## src/rtl/pipe_stage_regs_pkg.sv

```systemverilog
// Shared widths, control-bundle bit positions and pipeline-register layouts
// for the front-end pipeline register bank.
package pipe_pkg;

    localparam int XLEN   = 32;
    localparam int REG_AW = 3;
    localparam int CTRL_W = 12;

    localparam logic [XLEN-1:0] RESET_PC  = '0;
    localparam logic [XLEN-1:0] NOP_INSTR = 32'h0000_0013;

    localparam int RESULTSRC0_BIT = 0;
    localparam int REGWRITE_BIT   = 1;
    localparam int MEMWRITE_BIT   = 2;

    typedef struct packed {
        logic            valid;
        logic [XLEN-1:0] instr;
        logic [XLEN-1:0] pc;
        logic [XLEN-1:0] pcPlus4;
    } ifid_t;

    typedef struct packed {
        logic              valid;
        logic [XLEN-1:0]   rd1;
        logic [XLEN-1:0]   rd2;
        logic [XLEN-1:0]   immExt;
        logic [XLEN-1:0]   pc;
        logic [XLEN-1:0]   pcPlus4;
        logic [REG_AW-1:0] rs1;
        logic [REG_AW-1:0] rs2;
        logic [REG_AW-1:0] rd;
        logic [CTRL_W-1:0] ctrl;
    } idex_t;

    // A flushed IF/ID slot looks exactly like the reset state: a NOP that is not valid.
    localparam ifid_t IFID_BUBBLE = '{valid: 1'b0, instr: NOP_INSTR, pc: '0, pcPlus4: '0};
    localparam idex_t IDEX_BUBBLE = '0;

endpackage

```

## src/rtl/pipe_stage_regs_if.sv

```systemverilog
// Hazard-control and datapath signals shared between the pipeline register
// bank (slave) and the surrounding fetch/decode logic plus hazard unit (master).
interface pipe_stage_regs_if;
    import pipe_pkg::*;

    logic              StallF, StallD, FlushD, FlushE;
    logic [XLEN-1:0]   PCNextF, InstrF, PCPlus4F;
    logic [XLEN-1:0]   RD1D, RD2D, ImmExtD;
    logic [REG_AW-1:0] Rs1D, Rs2D, RdD;
    logic [CTRL_W-1:0] CtrlD;

    logic [XLEN-1:0]   PCF;
    logic [XLEN-1:0]   InstrD, PCD, PCPlus4D;
    logic              ValidD;
    logic [XLEN-1:0]   RD1E, RD2E, ImmExtE, PCE, PCPlus4E;
    logic [REG_AW-1:0] Rs1E, Rs2E, RdE;
    logic [CTRL_W-1:0] CtrlE;
    logic              ResultSrcE0;
    logic              ValidE;

    modport slave (
        input  StallF, StallD, FlushD, FlushE,
        input  PCNextF, InstrF, PCPlus4F, RD1D, RD2D, ImmExtD, Rs1D, Rs2D, RdD, CtrlD,
        output PCF, InstrD, PCD, PCPlus4D, ValidD,
        output RD1E, RD2E, ImmExtE, PCE, PCPlus4E, Rs1E, Rs2E, RdE, CtrlE,
        output ResultSrcE0, ValidE
    );

    modport master (
        output StallF, StallD, FlushD, FlushE,
        output PCNextF, InstrF, PCPlus4F, RD1D, RD2D, ImmExtD, Rs1D, Rs2D, RdD, CtrlD,
        input  PCF, InstrD, PCD, PCPlus4D, ValidD,
        input  RD1E, RD2E, ImmExtE, PCE, PCPlus4E, Rs1E, Rs2E, RdE, CtrlE,
        input  ResultSrcE0, ValidE
    );

endinterface

```

## src/rtl/pipe_stage_regs_pipe_reg.sv

```systemverilog
// Generic pipeline register: clear beats enable, asynchronous active-high reset.
module pipe_reg #(
    parameter int             W       = 1,
    parameter logic [W-1:0]   RST_VAL = '0,
    parameter logic [W-1:0]   CLR_VAL = '0
) (
    input  logic         clk,
    input  logic         rst,
    input  logic         en,
    input  logic         clr,
    input  logic [W-1:0] d,
    output logic [W-1:0] q
);

    logic [W-1:0] data_q;

    always_ff @(posedge clk or posedge rst) begin
        if (rst)
            data_q <= RST_VAL;
        else if (clr)
            data_q <= CLR_VAL;
        else if (en)
            data_q <= d;
    end

    assign q = data_q;

endmodule

```

## src/rtl/pipe_stage_regs.sv

```systemverilog
// PC, IF/ID and ID/EX pipeline registers obeying the hazard unit's stall/flush
// controls, plus saturating stall/flush/bubble event counters for profiling.
module pipe_stage_regs
    import pipe_pkg::*;
#(
    parameter int CNT_W = 16
) (
    input  logic                  clk,
    input  logic                  rst,
    pipe_stage_regs_if.slave      bus,
    output logic [CNT_W-1:0]      stall_cnt,
    output logic [CNT_W-1:0]      flush_cnt,
    output logic [CNT_W-1:0]      bubble_cnt
);

    localparam logic [CNT_W-1:0] CNT_MAX = '1;

    logic [XLEN-1:0] pc_q;
    ifid_t           ifId_d, ifId_q;
    idex_t           idEx_d, idEx_q;

    pipe_reg #(.W(XLEN), .RST_VAL(RESET_PC), .CLR_VAL(RESET_PC)) u_pcReg (
        .clk(clk), .rst(rst), .en(!bus.StallF), .clr(1'b0), .d(bus.PCNextF), .q(pc_q)
    );

    assign ifId_d = '{valid: 1'b1, instr: bus.InstrF, pc: pc_q, pcPlus4: bus.PCPlus4F};

    pipe_reg #(.W($bits(ifid_t)), .RST_VAL(IFID_BUBBLE), .CLR_VAL(IFID_BUBBLE)) u_ifIdReg (
        .clk(clk), .rst(rst), .en(!bus.StallD), .clr(bus.FlushD), .d(ifId_d), .q(ifId_q)
    );

    // Decode operands come straight from the decode stage; only valid/PC fields come from IF/ID.
    assign idEx_d = '{valid:   ifId_q.valid,
                      rd1:     bus.RD1D,
                      rd2:     bus.RD2D,
                      immExt:  bus.ImmExtD,
                      pc:      ifId_q.pc,
                      pcPlus4: ifId_q.pcPlus4,
                      rs1:     bus.Rs1D,
                      rs2:     bus.Rs2D,
                      rd:      bus.RdD,
                      ctrl:    bus.CtrlD};

    pipe_reg #(.W($bits(idex_t)), .RST_VAL(IDEX_BUBBLE), .CLR_VAL(IDEX_BUBBLE)) u_idExReg (
        .clk(clk), .rst(rst), .en(1'b1), .clr(bus.FlushE), .d(idEx_d), .q(idEx_q)
    );

    assign bus.PCF         = pc_q;
    assign bus.InstrD      = ifId_q.instr;
    assign bus.PCD         = ifId_q.pc;
    assign bus.PCPlus4D    = ifId_q.pcPlus4;
    assign bus.ValidD      = ifId_q.valid;
    assign bus.RD1E        = idEx_q.rd1;
    assign bus.RD2E        = idEx_q.rd2;
    assign bus.ImmExtE     = idEx_q.immExt;
    assign bus.PCE         = idEx_q.pc;
    assign bus.PCPlus4E    = idEx_q.pcPlus4;
    assign bus.Rs1E        = idEx_q.rs1;
    assign bus.Rs2E        = idEx_q.rs2;
    assign bus.RdE         = idEx_q.rd;
    assign bus.CtrlE       = idEx_q.ctrl;
    assign bus.ResultSrcE0 = idEx_q.ctrl[RESULTSRC0_BIT];
    assign bus.ValidE      = idEx_q.valid;

    logic [CNT_W-1:0] stallCnt_d, stallCnt_q;
    logic [CNT_W-1:0] flushCnt_d, flushCnt_q;
    logic [CNT_W-1:0] bubbleCnt_d, bubbleCnt_q;

    // Counters stick at all-ones rather than wrapping so a long profile never under-reports.
    always_comb begin
        stallCnt_d  = stallCnt_q;
        flushCnt_d  = flushCnt_q;
        bubbleCnt_d = bubbleCnt_q;
        if (bus.StallF && stallCnt_q != CNT_MAX)
            stallCnt_d = stallCnt_q + CNT_W'(1);
        if (bus.FlushD && flushCnt_q != CNT_MAX)
            flushCnt_d = flushCnt_q + CNT_W'(1);
        if (bus.FlushE && bubbleCnt_q != CNT_MAX)
            bubbleCnt_d = bubbleCnt_q + CNT_W'(1);
    end

    always_ff @(posedge clk or posedge rst) begin
        if (rst) begin
            stallCnt_q  <= '0;
            flushCnt_q  <= '0;
            bubbleCnt_q <= '0;
        end else begin
            stallCnt_q  <= stallCnt_d;
            flushCnt_q  <= flushCnt_d;
            bubbleCnt_q <= bubbleCnt_d;
        end
    end

    assign stall_cnt  = stallCnt_q;
    assign flush_cnt  = flushCnt_q;
    assign bubble_cnt = bubbleCnt_q;

endmodule

```

## src/flat_wrapper.sv

```systemverilog
// flat-port wrapper written by rule: the top's interface ports become plain ports
module pipe_stage_regs_flat import pipe_pkg::*;
#(
    parameter int CNT_W = 16
)
  (clk, rst, stall_cnt, flush_cnt, bubble_cnt, bus_StallF, bus_StallD, bus_FlushD, bus_FlushE, bus_PCNextF, bus_InstrF, bus_PCPlus4F, bus_RD1D, bus_RD2D, bus_ImmExtD, bus_Rs1D, bus_Rs2D, bus_RdD, bus_CtrlD, bus_PCF, bus_InstrD, bus_PCD, bus_PCPlus4D, bus_ValidD, bus_RD1E, bus_RD2E, bus_ImmExtE, bus_PCE, bus_PCPlus4E, bus_Rs1E, bus_Rs2E, bus_RdE, bus_CtrlE, bus_ResultSrcE0, bus_ValidE);
  pipe_stage_regs_if bus_i ();
  input  logic clk;
  input  logic rst;
  output logic [CNT_W-1:0] stall_cnt;
  output logic [CNT_W-1:0] flush_cnt;
  output logic [CNT_W-1:0] bubble_cnt;
  input wire logic [$bits(bus_i.StallF)-1:0] bus_StallF;
  input wire logic [$bits(bus_i.StallD)-1:0] bus_StallD;
  input wire logic [$bits(bus_i.FlushD)-1:0] bus_FlushD;
  input wire logic [$bits(bus_i.FlushE)-1:0] bus_FlushE;
  input wire logic [$bits(bus_i.PCNextF)-1:0] bus_PCNextF;
  input wire logic [$bits(bus_i.InstrF)-1:0] bus_InstrF;
  input wire logic [$bits(bus_i.PCPlus4F)-1:0] bus_PCPlus4F;
  input wire logic [$bits(bus_i.RD1D)-1:0] bus_RD1D;
  input wire logic [$bits(bus_i.RD2D)-1:0] bus_RD2D;
  input wire logic [$bits(bus_i.ImmExtD)-1:0] bus_ImmExtD;
  input wire logic [$bits(bus_i.Rs1D)-1:0] bus_Rs1D;
  input wire logic [$bits(bus_i.Rs2D)-1:0] bus_Rs2D;
  input wire logic [$bits(bus_i.RdD)-1:0] bus_RdD;
  input wire logic [$bits(bus_i.CtrlD)-1:0] bus_CtrlD;
  output wire logic [$bits(bus_i.PCF)-1:0] bus_PCF;
  output wire logic [$bits(bus_i.InstrD)-1:0] bus_InstrD;
  output wire logic [$bits(bus_i.PCD)-1:0] bus_PCD;
  output wire logic [$bits(bus_i.PCPlus4D)-1:0] bus_PCPlus4D;
  output wire logic [$bits(bus_i.ValidD)-1:0] bus_ValidD;
  output wire logic [$bits(bus_i.RD1E)-1:0] bus_RD1E;
  output wire logic [$bits(bus_i.RD2E)-1:0] bus_RD2E;
  output wire logic [$bits(bus_i.ImmExtE)-1:0] bus_ImmExtE;
  output wire logic [$bits(bus_i.PCE)-1:0] bus_PCE;
  output wire logic [$bits(bus_i.PCPlus4E)-1:0] bus_PCPlus4E;
  output wire logic [$bits(bus_i.Rs1E)-1:0] bus_Rs1E;
  output wire logic [$bits(bus_i.Rs2E)-1:0] bus_Rs2E;
  output wire logic [$bits(bus_i.RdE)-1:0] bus_RdE;
  output wire logic [$bits(bus_i.CtrlE)-1:0] bus_CtrlE;
  output wire logic [$bits(bus_i.ResultSrcE0)-1:0] bus_ResultSrcE0;
  output wire logic [$bits(bus_i.ValidE)-1:0] bus_ValidE;
  assign bus_i.StallF = bus_StallF;
  assign bus_i.StallD = bus_StallD;
  assign bus_i.FlushD = bus_FlushD;
  assign bus_i.FlushE = bus_FlushE;
  assign bus_i.PCNextF = bus_PCNextF;
  assign bus_i.InstrF = bus_InstrF;
  assign bus_i.PCPlus4F = bus_PCPlus4F;
  assign bus_i.RD1D = bus_RD1D;
  assign bus_i.RD2D = bus_RD2D;
  assign bus_i.ImmExtD = bus_ImmExtD;
  assign bus_i.Rs1D = bus_Rs1D;
  assign bus_i.Rs2D = bus_Rs2D;
  assign bus_i.RdD = bus_RdD;
  assign bus_i.CtrlD = bus_CtrlD;
  assign bus_PCF = bus_i.PCF;
  assign bus_InstrD = bus_i.InstrD;
  assign bus_PCD = bus_i.PCD;
  assign bus_PCPlus4D = bus_i.PCPlus4D;
  assign bus_ValidD = bus_i.ValidD;
  assign bus_RD1E = bus_i.RD1E;
  assign bus_RD2E = bus_i.RD2E;
  assign bus_ImmExtE = bus_i.ImmExtE;
  assign bus_PCE = bus_i.PCE;
  assign bus_PCPlus4E = bus_i.PCPlus4E;
  assign bus_Rs1E = bus_i.Rs1E;
  assign bus_Rs2E = bus_i.Rs2E;
  assign bus_RdE = bus_i.RdE;
  assign bus_CtrlE = bus_i.CtrlE;
  assign bus_ResultSrcE0 = bus_i.ResultSrcE0;
  assign bus_ValidE = bus_i.ValidE;
  pipe_stage_regs #(.CNT_W(CNT_W)) u_core (.clk(clk), .rst(rst), .bus(bus_i), .stall_cnt(stall_cnt), .flush_cnt(flush_cnt), .bubble_cnt(bubble_cnt));
endmodule
```

## config.mk

```make
export PLATFORM = asap7
export DESIGN_NAME = pipe_stage_regs_flat
export DESIGN_NICKNAME = d
export VERILOG_FILES = /design/src/rtl/pipe_stage_regs_pkg.sv /design/src/rtl/pipe_stage_regs_if.sv /design/src/rtl/pipe_stage_regs_pipe_reg.sv /design/src/rtl/pipe_stage_regs.sv /design/src/flat_wrapper.sv
export SDC_FILE = /design/constraint.sdc
export NUM_CORES = 1
export LEC_CHECK = 0
export ABC_AREA = 0
export BUFFER_PORTS_ARGS = -buffer_cell BUFx4_ASAP7_75t_R
export CAP_MARGIN = 25
export CORE_MARGIN = 1
export CORE_UTILIZATION = 53
export CORNER = BC
export CTS_CLUSTER_SIZE = 8
export DETAILED_ROUTE_END_ITERATION = 7
export PLACE_DENSITY = 0.86
export SLEW_MARGIN = 20
export SYNTH_ARGS = -nofsm -noshare
export SYNTH_HDL_FRONTEND = slang
export SYNTH_SLANG_ARGS = --single-unit
```

## constraint.sdc

```tcl
# times in ps, capacitances in fF
create_clock -name clk -period 1960 [get_ports clk]
set_input_delay 392 -clock clk [delete_from_list [all_inputs] [get_ports clk]]
set_output_delay 392 -clock clk [all_outputs]
set_load 1 [all_outputs]
```

After elaboration in Yosys (flattened, before gate mapping)
Index checks and enable logic that the tools add are counted.
- memory bits (writable): 0
- logic and storage cells: 19
- ROM bits: 0
- bits in latches: 0
- memories: 0
- output and inout port bits: 360
- register bits: 359
- $add $sub $neg: 3
- bitwise operators: 0
- $lt $le $gt $ge: 0
- muxes and demuxes: 3
- shift-type cells: 0
- reduce and logical (&&, ||, !) cells: 3
- multiply operators: 0
- divide/modulo/power cells: 0
- equal/unequal tests: 4
- operator list (operator ; count):
    97-bit 2-to-1 mux ; 2
    182-bit 2-to-1 mux ; 1
    16-bit by 1-bit adder with 16-bit output (second input constant) ; 3
    16-bit inequality test (second input constant) ; 3
    1-bit logical AND ; 3
    2-bit by 1-bit inequality test with 1-bit output (second input constant) ; 1

Depth between registers and ports, before layout
Gate-level depths: netlist of run 1.
- word-level depth: 2
- gate-level depth with buffers: 6
- depth with buffers taken out: 4

Cells and area by module
Synthesis of run 1 repeated with hierarchy kept, for this count alone.
- cell total of the unflattened synthesis: 1902
- area, all modules: 272.340 µm²
- by module, submodules not included (module ; seq. area each (µm²) ; cells each ; area each (µm²) ; times used):
    pipe_reg (u_core.u_idExReg) ; 68.993 ; 974 ; 138.146 ; 1
    pipe_reg (u_core.u_ifIdReg) ; 36.771 ; 519 ; 73.410 ; 1
    pipe_stage_regs ; 18.196 ; 236 ; 35.881 ; 1
    pipe_reg (u_core.u_pcReg) ; 12.131 ; 173 ; 24.903 ; 1

Worst setup path before layout of run 1
OpenSTA, ideal clock, no wires.
- path type: input port to flip-flop
- start: in bus_StallF
- end: reg u_core.stallCnt_q[10], in the netlist u_core.stall_cnt[10]
- data arrival time: 501.5 ps
- path slack: 1443.8 ps
- cell stages on the path: 6
- data required time: 1945.3 ps
- setup time: 14.7 ps
- path through: BUFx2 -> INVx2 -> OR2x2 -> BUFx4f -> OR3x1 -> XNOR2x2
- word-level cells in the longest chain between the ends: 1
- ends and longest elaborated chain (element ; RTL line ; source):
    start: declaration ; flat_wrapper.sv:13 ; input wire logic [$bits(bus_i.StallF)-1:0] bus_StallF;
    1-bit logical AND ; pipe_stage_regs.sv:74 ; if (bus.StallF && stallCnt_q != CNT_MAX)
    end signal: assignment ; pipe_stage_regs.sv:88 ; stallCnt_q <= stallCnt_d;
    end: declaration ; pipe_stage_regs.sv:65 ; logic [CNT_W-1:0] stallCnt_d, stallCnt_q;
No other way between the ends.
A chain may end at the register's enable or synchronous reset.

Final worst setup path of run 1
- start: in bus_FlushE
- end: reg u_core.u_idExReg.data_q[121], in the netlist u_core.u_idExReg.q[121]
- word-level cells in the longest chain between the ends: 1
- ends and longest elaborated chain (element ; RTL line ; source):
    start: declaration ; flat_wrapper.sv:16 ; input wire logic [$bits(bus_i.FlushE)-1:0] bus_FlushE;
    182-bit 2-to-1 mux ; pipe_stage_regs_pipe_reg.sv:20 ; else if (clr)
    end signal: assignment ; pipe_stage_regs_pipe_reg.sv:19 ; data_q <= RST_VAL;
    end signal: assignment ; pipe_stage_regs_pipe_reg.sv:21 ; data_q <= CLR_VAL;
    end signal: assignment ; pipe_stage_regs_pipe_reg.sv:23 ; data_q <= d;
    end: declaration ; pipe_stage_regs_pipe_reg.sv:15 ; logic [W-1:0] data_q;
No other way between the ends.

==> metrics.md, run 1 <==
| Metric | Value |
|---|---|
| Status | `finished, final reports clean` |
| Setup bufs post-CTS | `0` |
| Xor/xnor share of the synthesized area | `0.0235` |
| FF-to-FF setup slack | `~1800 ps` |
| Post-route cell area | `between 300 and 400 um^2` |
| Vias per Instance | `6.26` |
| Setup TNS | `0 ps` |
| Fillcell total | `1788` |
| Initial Utilization | `0.540` |
| TritonCTS buffer count | `50` |
| DR iter-0 viols | `497` |
| M4 routed WL | `1.07 mm` |
| Stages on worst setup path | `4` |
| PortBufs | `578` |
| Leakage | `about 150 nW` |
| Num rows | `74` |
| DIE WIDTH | `22.3 um` |
| Avg Cell Area, Syn | `0.152 um^2` |
| Adder-Cell Fraction of Synth Area | `0` |
| Slew headroom | `0.428` |
| Pin count of the biggest net entering global routing | `roughly 140` |
| Remaining antenna violation count after routing | `0` |
| Area Overhead vs Synth | `38.8%` |
| Area contributors post-synth | `DFFASRHQNx1 (62%), AND2x2 (11%), INVx1 (7.2%)` |
| Vias in the first global route | `14922` |
| Synth cell types | `28` |
| R2r endpoint | `u_core.bubble_cnt[10]` |
| M2 WL | `~1.6 mm` |
| CP Capture Type | `register` |
| Power Total | `0.648 mW` |
| Peak VDD IR | `a little over 0.0009 V` |
| Final Max Slew Viols | `0` |
| Unrepaired setup endpoints after global routing | `false` |
| Setup CP Type | `input port to register` |
| Worst Path Arrival | `707 ps` |
| Register area share after synthesis | `0.623` |
| Hold Fails Final Rpt | `0` |
| Area of the die | `between 400 and 500 um^2` |
| Top layer in use | `M5` |
| Clk sinks | `359` |
| Compound-Gate Fraction of Synth Area | `0.0688` |
| Inst Count DP | `2466` |
| Pwr dens | `2140 nW/um^2` |
| Crit-path max cell delay | `89 ps` |
| Seq. cell area | `136 um^2` |
| Number of diodes | `0` |
| Fin cells | `approximately 2500` |
| Clock transition at path regs | `~10 ps` |
| Yosys top cell area share | `0.623` |
| Post-CTS Resized | `0` |
| FMAX | `1560 MHz` |
| Top cell family by delay on the critical path | `buffers and inverters` |
| Max-Cap Viols | `0` |
| Final Util | `0.749` |
| M3 WL | `2.65 mm` |
| Bufs and invs on worst path | `3` |
| Critical path cell sequence | `BUFx4 -> INVx2 -> BUFx3 -> AND2x2` |
| Largest family of logic cells by synthesized area | `simple AND/OR/NAND/NOR gates` |
| Worst setup path endpoint | `u_core.u_idExReg.q[121]` |
| WP data required | `2027 ps` |
| Drt drc | `0` |
| Drt first pass iters | `4` |
| Worst Hold Depth | `1` |
| Multi-input logic area | `61.8 um^2` |
| Final Net Count | `2591` |
| IO Pins | `579` |
| Worst hold slack | `36.7 ps` |
| FF+latch count, synth | `359` |
| Clock Tree Root | `BUFx4` |
| Slowest stage cell, crit path | `INVx2` |
| Tot GR Track Use | `0.134` |
| First-pass GRT wire length | `8.44 mm` |
| Count of final setup violators | `0` |
| H-Tree Depth | `2` |
| Total gr overflow | `0` |
| CTS Buffer Depth | `3` |
| Fin crit period | `640 ps` |
| Placed instance area | `294 um^2` |
| RePlAce Congestion | `0.574` |
| Crit Reg-Reg Startpoint | `u_core.bubble_cnt[1]` |
| Mapped Cells | `between 1000 and 1500` |
| Worst Tran Pin Value | `about 180 ps` |
| Cts hold-fix bufs | `0` |
| Drt wl/cell | `between 2 and 2.5 um` |
| Reg2Reg Depth | `4` |
| Ys Warns | `1` |
| TritonCTS clock tree | `built` |
| Period Utilization, post-route | `0.326` |
| Post-synth top area cell | `DFFASRHQNx1` |
| Total Wirelength | `5.62 mm` |
| Cell Area, Synth | `218 um^2` |
| Worst hold path type | `register to register` |
| Post-synthesis simple-gate area fraction | `0.191` |
| Layout cell share with drive strength beyond 1 | `0.417` |
| Core box area | `405 um^2` |
| CP Max Fanout | `72` |
| Skew-Pair Late Insertion Delay | `between 70 and 80 ps` |
| Height of the chip | `22.3 um` |
| DP Worst Slack | `1278 ps` |
| Critical Path Source | `bus_FlushE` |
| Via count | `15786` |
| Worst Skew | `4.80 ps` |
| HPWL Detailed | `around 4.3 mm` |
| Startpoint types | `input port` |
| Final WS setup | `between 1000 and 1500 ps` |
routing by layer:
metal,up-vias,GRT usage
M1,5676,-
M2,8313,0.271
M3,1471,0.262
M4,326,0.0901
M5,0,0.0439
M6,0,0
M7,-,0
Yosys cell counts, drive strengths merged:
library cell	instances
OAI21	3
BUF	62
AND4	9
AND2	273
TIEHI	1
NAND2	37
AOI21	8
OA22	2
OA21	5
AND3	7
AND5	2
OR3	18
DFFASRHQN	359
OA211	36
INV	364
XNOR2	31
NOR3	3
OR2	7
AO21	100
NOR2	85
OR4	22
OR5	3
layout by cell type (no fill, tap or decap), types with 9 or more instances in the layout:
cell type / synthesis / routed
OR3x1: 16 / 16
OA211x2: 36 / 36
NOR2x1: 85 / 85
XNOR2x2: 20 / 20
AO21x1: 100 / 100
AND4x1: 9 / 9
TIEHIx1: 1 / 359
INVx1: 362 / 360
AND2x2: 273 / 273
NAND2x1: 37 / 37
XNOR2x1: 11 / 11
OR4x1: 21 / 21
DFFASRHQNx1: 359 / 359
BUFx8: 0 / 48
BUFx4: 0 / 583
sequential cells by signal (all words and copies together), names as in the netlist:
register            cells
u_core.flush_cnt       16
u_core.stall_cnt       16
u_core.u_pcReg.q       32
u_core.bubble_cnt      16
u_core.u_idExReg.q    182
u_core.u_ifIdReg.q     97
worst min-delay path by stage:
stage                                       from                      to  slack [ps]
after global routing      u_core.u_ifIdReg.q[14]  u_core.u_idExReg.q[35]          36
final                     u_core.u_ifIdReg.q[14]  u_core.u_idExReg.q[35]          37
after global placement     u_core.u_ifIdReg.q[2]  u_core.u_idExReg.q[23]          39
after detailed placement   u_core.u_ifIdReg.q[4]  u_core.u_idExReg.q[25]          40
after floorplan             u_core.stall_cnt[15]    u_core.stall_cnt[15]          38
after CTS                 u_core.u_ifIdReg.q[12]  u_core.u_idExReg.q[33]          36
power by group:
part	switching, mW	internal [mW]	total (mW)
registers	0.0252	0.237	0.262
logic	0.0758	0.101	0.177
clock network	0.0915	0.117	0.209
cell type report:
cell class | count | share of cell area
Tie cell | 359 | 0.0518
Timing Repair Buffer | 587 | 0.199
Clock buffer | 54 | 0.0296
Tap cell | 148 | 0.0142
Sequential cell | 359 | 0.449
Multi-Input combinational cell | 651 | 0.204
Inverter | 364 | 0.0527
cell families (layout without fill, tap and decap cells):
kind of cell              count (synthesis)  count (layout)
and+or+nand+nor                         466             466
buffers and inverters                   426            1005
DFF                                     359             359
AOI/OAI and AO/OA                       154             154
xor gates and xnor gates                 31              31
other                                     1             359
(Power assumes the default switching activity.)
==> run 2: changes to the inputs <==
--- a/config.mk
+++ b/config.mk
@@ -9,11 +9,11 @@
 export BUFFER_PORTS_ARGS = -buffer_cell BUFx4_ASAP7_75t_R
 export CAP_MARGIN = 25
 export CORE_MARGIN = 1
-export CORE_UTILIZATION = 53
+export CORE_UTILIZATION = 52
 export CORNER = BC
 export CTS_CLUSTER_SIZE = 8
 export DETAILED_ROUTE_END_ITERATION = 7
-export PLACE_DENSITY = 0.86
+export PLACE_DENSITY = 0.85
 export SLEW_MARGIN = 20
 export SYNTH_ARGS = -nofsm -noshare
 export SYNTH_HDL_FRONTEND = slang
==> constraint.sdc (replaced) <==
# times in ps, capacitances in fF
create_clock -name clk -period 596 [get_ports clk]
set_input_delay 119.2 -clock clk [delete_from_list [all_inputs] [get_ports clk]]
set_output_delay 119.2 -clock clk [all_outputs]
set_load 1 [all_outputs]
==> run 2 against run 1 <==
  * Via count is 1.4% lower
  * Combinational power grew to 3.3 times the previous value
  * Wire length down 1.1%
  * Non-clock buffer count fell by 1
  * Sequential power grew to 3.3 times the previous value
  * Largest cell class unchanged
  * Worst hold slack worse by 1.1 ps
==> metrics.md, run 2 (same netlist as run 1, synthesis figures left out) <==
| Metric | Value |
|---|---|
| Status | `finished, final reports clean` |
| Power Total | `2.13 mW (+230%)` |
| Min-Delay Startpoint | `u_core.u_ifIdReg.q[5]` |
| Drt first pass iters | `5 (+1)` |
| Pin count of the biggest net entering global routing | `133 (-2.2%)` |
| Most common cell after layout, fill and taps aside | `BUFx4` |
| RePlAce Congestion | `0.575 (+0.23%)` |
| IO Pins | `579 (unchanged)` |
| WHS Endpoint | `u_core.u_idExReg.q[26]` |
| Num rows | `75 (+1.4%)` |
| HPWL Detailed | `4.28 mm (-0.71%)` |
| Slew headroom | `0.250 (-0.178)` |
| Layout cell share with drive strength beyond 1 | `0.417 (about the same)` |
| Vias per Instance | `6.17 (-1.4%)` |
| H-Tree Depth | `2 (unchanged)` |
| DR iter-0 viols | `356 (-28%)` |
| Clock Tree Root | `BUFx4` |
| Post-CTS Resized | `0 (unchanged)` |
| FF-to-FF setup slack | `388 ps (-1364 ps)` |
| Setup bufs post-CTS | `0 (unchanged)` |
| Count of final setup violators | `0 (unchanged)` |
| TritonCTS clock tree | `built` |
| Reg2Reg Depth | `4 (unchanged)` |
| Hold Fails Final Rpt | `0 (unchanged)` |
| DIE WIDTH | `22.5 um (+0.87%)` |
| TritonCTS buffer count | `50 (unchanged)` |
| Final Max Slew Viols | `0 (unchanged)` |
| WP data required | `655 ps (-1372 ps)` |
| Fillcell total | `1884 (+5.4%)` |
| Via count | `15566 (-1.4%)` |
| Unrepaired setup endpoints after global routing | `false` |
| Fin cells | `2523 (+0.040%)` |
| Worst Hold Depth | `1 (unchanged)` |
| Total gr overflow | `0 (unchanged)` |
| Post-route cell area | `303 um^2 (-0.13%)` |
| Crit Reg-Reg Startpoint | `u_core.bubble_cnt[1]` |
| Period Utilization, post-route | `0.558` |
| Clk sinks | `359 (unchanged)` |
| Worst Skew | `4.84 ps (+0.0444 ps)` |
| Placed instance area | `294 um^2 (about the same)` |
| CP Capture Type | `register` |
| Leakage | `150 nW (-0.29%)` |
| Height of the chip | `22.5 um (+0.87%)` |
| Cts hold-fix bufs | `0 (unchanged)` |
| PortBufs | `578 (unchanged)` |
| Clock transition at path regs | `10 ps (about the same)` |
| Area of the die | `506 um^2 (+1.7%)` |
| Remaining antenna violation count after routing | `0 (unchanged)` |
| Setup CP Type | `input port to register` |
| Number of diodes | `0 (unchanged)` |
| Startpoint types | `input port` |
| Fin crit period | `332 ps` |
| Max reg flops | `182 (unchanged)` |
| Skew-Pair Late Insertion Delay | `77 ps (about the same)` |
| Max-Cap Viols | `0 (unchanged)` |
| Final Net Count | `2590 (-0.039%)` |
| Worst Tran Pin Value | `240 ps (+57.0 ps)` |
| Core box area | `414 um^2 (+2.4%)` |
| Peak VDD IR | `0.00276 V (+200%)` |
| CTS Buffer Depth | `3 (unchanged)` |
| Most frequent cells in the layout | `BUFx4 (583), INVx1 (360), DFFASRHQNx1 (359), TIEHIx1 (359), AND2x2 (273)` |
| Tot GR Track Use | `0.131 (-0.00310)` |
| R2r endpoint | `u_core.bubble_cnt[10]` |
| Area Overhead vs Synth | `38.6%` |
| FMAX | `3010 MHz` |
| Total Wirelength | `5.56 mm (-1.1%)` |
| Inst Count DP | `2469 (+0.12%)` |
| First-pass GRT wire length | `8.34 mm (-1.3%)` |
| Drt drc | `0 (unchanged)` |
| Pwr dens | `7040 nW/um^2 (+230%)` |
| Worst Path Arrival | `391 ps (-315 ps)` |
| CP Max Fanout | `69 (-4.2%)` |
| Vias in the first global route | `14852 (-0.47%)` |
| Drt wl/cell | `2.20 um (-1.1%)` |
| Initial Utilization | `0.527 (-0.0128)` |
| Worst hold path type | `register to register` |
| Setup TNS | `0 ps (unchanged)` |
==> run 2: per-stage QoR <==
step           hold WS [ps]   util  setup slack (ps)
6_report               35.6  0.731               264
3_3_place_gp           39.3  0.709               196
4_1_cts                35.9  0.731               274
5_1_grt                36.8  0.731               268
2_1_floorplan          37.8      -              7.92
3_5_place_dp           39.8  0.709               195
==> run 2: routing by layer <==
layer | vias to the layer above | track usage | wire length (um)
M2 | 8149 | 0.257 | 1560
M4 | 324 | 0.0917 | 1080
M7 | - | 0 | 0
M1 | 5673 | - | -
M3 | 1420 | 0.261 | 2600
M6 | 0 | 0 | 0
M5 | 0 | 0.0424 | 313
==> run 2: layout make-up <==
cell class              count  area, um^2  share of cell area
repair buffers            586        59.8               0.197
clock inverters             2       0.146            0.000481
multi-input cells         651        61.8               0.204
well taps                 150        4.37              0.0144
flip-flops and latches    359         136               0.449
inverters                 364        16.0              0.0530
tie cells                 359        15.7              0.0519
clock buffers              52        8.89              0.0294
==> run 2: power by group <==
group	total (mW)	switching (mW)	internal, mW
clock network	0.691	0.303	0.388
registers	0.859	0.0811	0.778
logic	0.583	0.249	0.334
total	2.13	0.633	1.50
==> run 2: how the worst max path moves through the flow <==
stage	start	endpoint	slack, ps
after floorplan	rst	u_core.u_ifIdReg.q[64]	8
after global placement	bus_FlushE	u_core.u_idExReg.q[116]	196
after detailed placement	bus_FlushE	u_core.u_idExReg.q[112]	195
after CTS	bus_FlushE	u_core.u_idExReg.q[115]	274
after global routing	bus_FlushE	u_core.bubble_cnt[11]	268
final	bus_FlushE	u_core.bubble_cnt[11]	264
==> run 2: critical path, cell delays in order <==
cell	delay [ps]
BUFx4	50
INVx2	84
NOR2x1	52
AND3x1	27
XNOR2x2	22
==> run 3: changes to the inputs <==
--- a/config.mk
+++ b/config.mk
@@ -5,7 +5,7 @@
 export SDC_FILE = /design/constraint.sdc
 export NUM_CORES = 1
 export LEC_CHECK = 0
-export ABC_AREA = 0
+export ABC_AREA = 1
 export BUFFER_PORTS_ARGS = -buffer_cell BUFx4_ASAP7_75t_R
 export CAP_MARGIN = 25
 export CORE_MARGIN = 1
==> constraint.sdc (replaced) <==
# times in ps, capacitances in fF
create_clock -name clk -period 330 [get_ports clk]
set_input_delay 66 -clock clk [delete_from_list [all_inputs] [get_ports clk]]
set_output_delay 66 -clock clk [all_outputs]
set_load 1 [all_outputs]
==> run 3 against run 2 <==
  * Wire length increased by 8.7%
  * Critical path depth decreased by 3
  * Core utilization increased by 1.7 points
  * Power increased by 76%
  * Sequential power increased by 71%
  * Clock skew decreased by 0.28 ps
  * Non-clock buffer count increased by 83
==> metrics.md, run 3 <==
| Metric | Value |
|---|---|
| Slew headroom | `0.334 (+0.0840)` |
| Compound-Gate Fraction of Synth Area | `0.0934 (+0.0246)` |
| TritonCTS buffer count | `50 (unchanged)` |
| Setup bufs post-CTS | `0 (unchanged)` |
| Worst hold slack | `5.88 ps (-29.8 ps)` |
| Final Max Slew Viols | `0 (unchanged)` |
| Final WS setup | `80.5 ps (-183 ps)` |
| Adder-Cell Fraction of Synth Area | `0 (unchanged)` |
| Final Net Count | `2626 (+1.4%)` |
| Mapped Cells | `1381 (-3.9%)` |
| M4 routed WL | `1.07 mm (-1.5%)` |
| Post-synth top area cell | `DFFASRHQNx1` |
| PortBufs | `578 (unchanged)` |
| Min-Delay Startpoint | `bus_RD1D[19]` |
| Clk sinks | `359 (unchanged)` |
| FMAX | `4010 MHz` |
| Area of the die | `508 um^2 (+0.47%)` |
| Total gr overflow | `0 (unchanged)` |
| Fin cells | `2558 (+1.4%)` |
| M2 WL | `1.66 mm (+6.1%)` |
| Pwr dens | `12100 nW/um^2 (+71%)` |
| H-Tree Depth | `2 (unchanged)` |
| Drt first pass iters | `4 (-1)` |
| FF-to-FF setup slack | `107 ps (-281 ps)` |
| Vias in the first global route | `14678 (-1.2%)` |
| Crit Reg-Reg Startpoint | `u_core.stall_cnt[9]` |
| Drt drc | `0 (unchanged)` |
| Worst Hold Depth | `2 (+1)` |
| Max reg flops | `182 (unchanged)` |
| Height of the chip | `22.5 um (+0.24%)` |
| Count of final setup violators | `0 (unchanged)` |
| Ys Warns | `1 (unchanged)` |
| Inst Count DP | `2431 (-1.5%)` |
| Max-Cap Viols | `0 (unchanged)` |
| Synth cell count leaders | `INVx1 (368), DFFASRHQNx1 (359), NOR2x1 (146)` |
| First-pass GRT wire length | `8.44 mm (+1.3%)` |
| Worst Path Arrival | `184 ps (-208 ps)` |
| Startpoint types | `register` |
| M3 WL | `2.96 mm (+14%)` |
| Initial Utilization | `0.528 (+0.00135)` |
| Layout cell share with drive strength beyond 1 | `0.377 (-0.0397)` |
| Number of diodes | `0 (unchanged)` |
| Post-CTS Resized | `0 (unchanged)` |
| Asr flop ratio synth | `1.00 (unchanged)` |
| Xor/xnor share of the synthesized area | `0.0183 (-0.00517)` |
| WP data required | `264 ps (-391 ps)` |
| Remaining antenna violation count after routing | `0 (unchanged)` |
| Area Overhead vs Synth | `41.6%` |
| Worst Skew | `4.57 ps (-0.278 ps)` |
| Avg Cell Area, Syn | `0.159 um^2 (+4.6%)` |
| Post-synthesis simple-gate area fraction | `0.173 (-0.0179)` |
| Core box area | `416 um^2 (+0.26%)` |
| Setup TNS | `0 ps (unchanged)` |
| Num rows | `75 (unchanged)` |
| WHS Endpoint | `u_core.u_idExReg.q[168]` |
| Total Wirelength | `6.05 mm (+8.7%)` |
| FF+latch count, synth | `359 (unchanged)` |
| Final Util | `0.748 (+0.0173)` |
| DP Worst Slack | `95.2 ps (-100 ps)` |
| CP Max Fanout | `4 (-94%)` |
| Period Utilization, post-route | `0.756` |
| Drt wl/cell | `2.36 um (+7.3%)` |
| R2r endpoint | `u_core.stall_cnt[2]` |
| Clock transition at path regs | `10 ps (about the same)` |
| Leakage | `145 nW (-3.1%)` |
| Cell with the most instances after synthesis | `INVx1` |
| Placed instance area | `296 um^2 (+0.92%)` |
| Hold Fails Final Rpt | `0 (unchanged)` |
| Top_reg_cell synth | `DFFASRHQNx1` |
| TritonCTS clock tree | `built` |
| Skew-Pair Late Insertion Delay | `76 ps (about the same)` |
| RePlAce Congestion | `0.590 (+2.7%)` |
| Most frequent cells in the layout | `BUFx4 (583), INVx1 (365), DFFASRHQNx1 (359), TIEHIx1 (359), NOR2x1 (145)` |
| Clock Tree Root | `BUFx4` |
| Cts hold-fix bufs | `0 (unchanged)` |
| Fin crit period | `250 ps` |
| Post-route cell area | `311 um^2 (+2.6%)` |
| Tot GR Track Use | `0.133 (+0.00161)` |
| Setup CP Type | `register to primary output` |
| Via count | `16136 (+3.7%)` |
| Vias per Instance | `6.31 (+2.2%)` |
| Reg2Reg Depth | `7 (+3)` |
| Pin count of the biggest net entering global routing | `127 (-4.5%)` |
| Worst Tran Pin Value | `213 ps (-26.9 ps)` |
| DIE WIDTH | `22.5 um (+0.24%)` |
| IO Pins | `579 (unchanged)` |
| Register area share after synthesis | `0.620 (-0.00323)` |
| Most common cell after layout, fill and taps aside | `BUFx4` |
| CTS Buffer Depth | `3 (unchanged)` |
| Status | `finished, final reports clean` |
| Yosys top cell area share | `0.620 (-0.00323)` |
| DR iter-0 viols | `340 (-4.5%)` |
| HPWL Detailed | `4.51 mm (+5.4%)` |
| Peak VDD IR | `0.00583 V (+110%)` |
| Largest family of logic cells by synthesized area | `simple AND/OR/NAND/NOR gates` |
| Power Total | `3.75 mW (+76%)` |
| CP Capture Type | `primary output` |
| Worst hold path type | `input port to register` |
| Synth cell types | `28 (unchanged)` |
| Unrepaired setup endpoints after global routing | `false` |
| Area contributors post-synth | `DFFASRHQNx1 (62%), INVx1 (7.3%), NOR2x1 (5.8%)` |
| Cell Area, Synth | `220 um^2 (+0.52%)` |
run 3: cell types whose count changed after synthesis, moves of 21 or more:
cell and delta:
NOR2x1 +61, AO21x1 -63, AND2x2 -148, OR4x1 -21
XOR2x2 +24, AO22x1 +93, OA211x2 -36, NAND3x1 +25
run 3: per-layer routing:
metal  vias to the layer above  track usage  part of all wire
M6                           0            0                 0
M2                        8527        0.256              0.27
M5                           2       0.0503             0.060
M7                           -            0                 0
M3                        1520        0.266              0.49
M4                         370       0.0874              0.18
M1                        5717            -                 -
run 3: how the worst max path moves through the flow:
stage,from,endpoint,cells past startpoint
floorplan,rst,u_core.u_ifIdReg.q[64],1
global placement,bus_FlushE,u_core.bubble_cnt[7],6
detailed placement,bus_FlushE,u_core.bubble_cnt[7],6
CTS,u_core.stall_cnt[9],stall_cnt[9],2
global route,u_core.stall_cnt[9],stall_cnt[9],2
finish,u_core.stall_cnt[9],stall_cnt[9],2
run 3: cells by family (layout without fill, tap and decap cells):
family / count (synthesis) / in the layout
AO/OA/AOI/OAI: 173 / 173
XOR/XNOR: 25 / 25
buffers and inverters: 432 / 1101
flip-flops: 359 / 359
other: 1 / 359
AND/OR/NAND/NOR: 391 / 391
run 3: area by class of cell:
cell class	count	area, um^2
Sequential cell	359	136
Timing Repair Buffer	669	66.5
Inverter	379	16.9
Clock buffer	52	8.63
Fill cell	1729	105
Multi-Input combinational cell	589	62.5
Clock inverter	1	0.0729
Tap cell	150	4.37
Tie cell	359	15.7
run 3: power by group:
| part | switching [mW] | total, mW | internal [mW] |
|---|---|---|---|
| clock | 0.552 | 1.22 | 0.671 |
| combinational | 0.528 | 1.06 | 0.531 |
| sequential | 0.133 | 1.47 | 1.34 |
run 3: worst max-delay path: stages, from the launching register on:
cell,delay (ps)
DFFASRHQNx1,58
INVx1,24
BUFx4,24
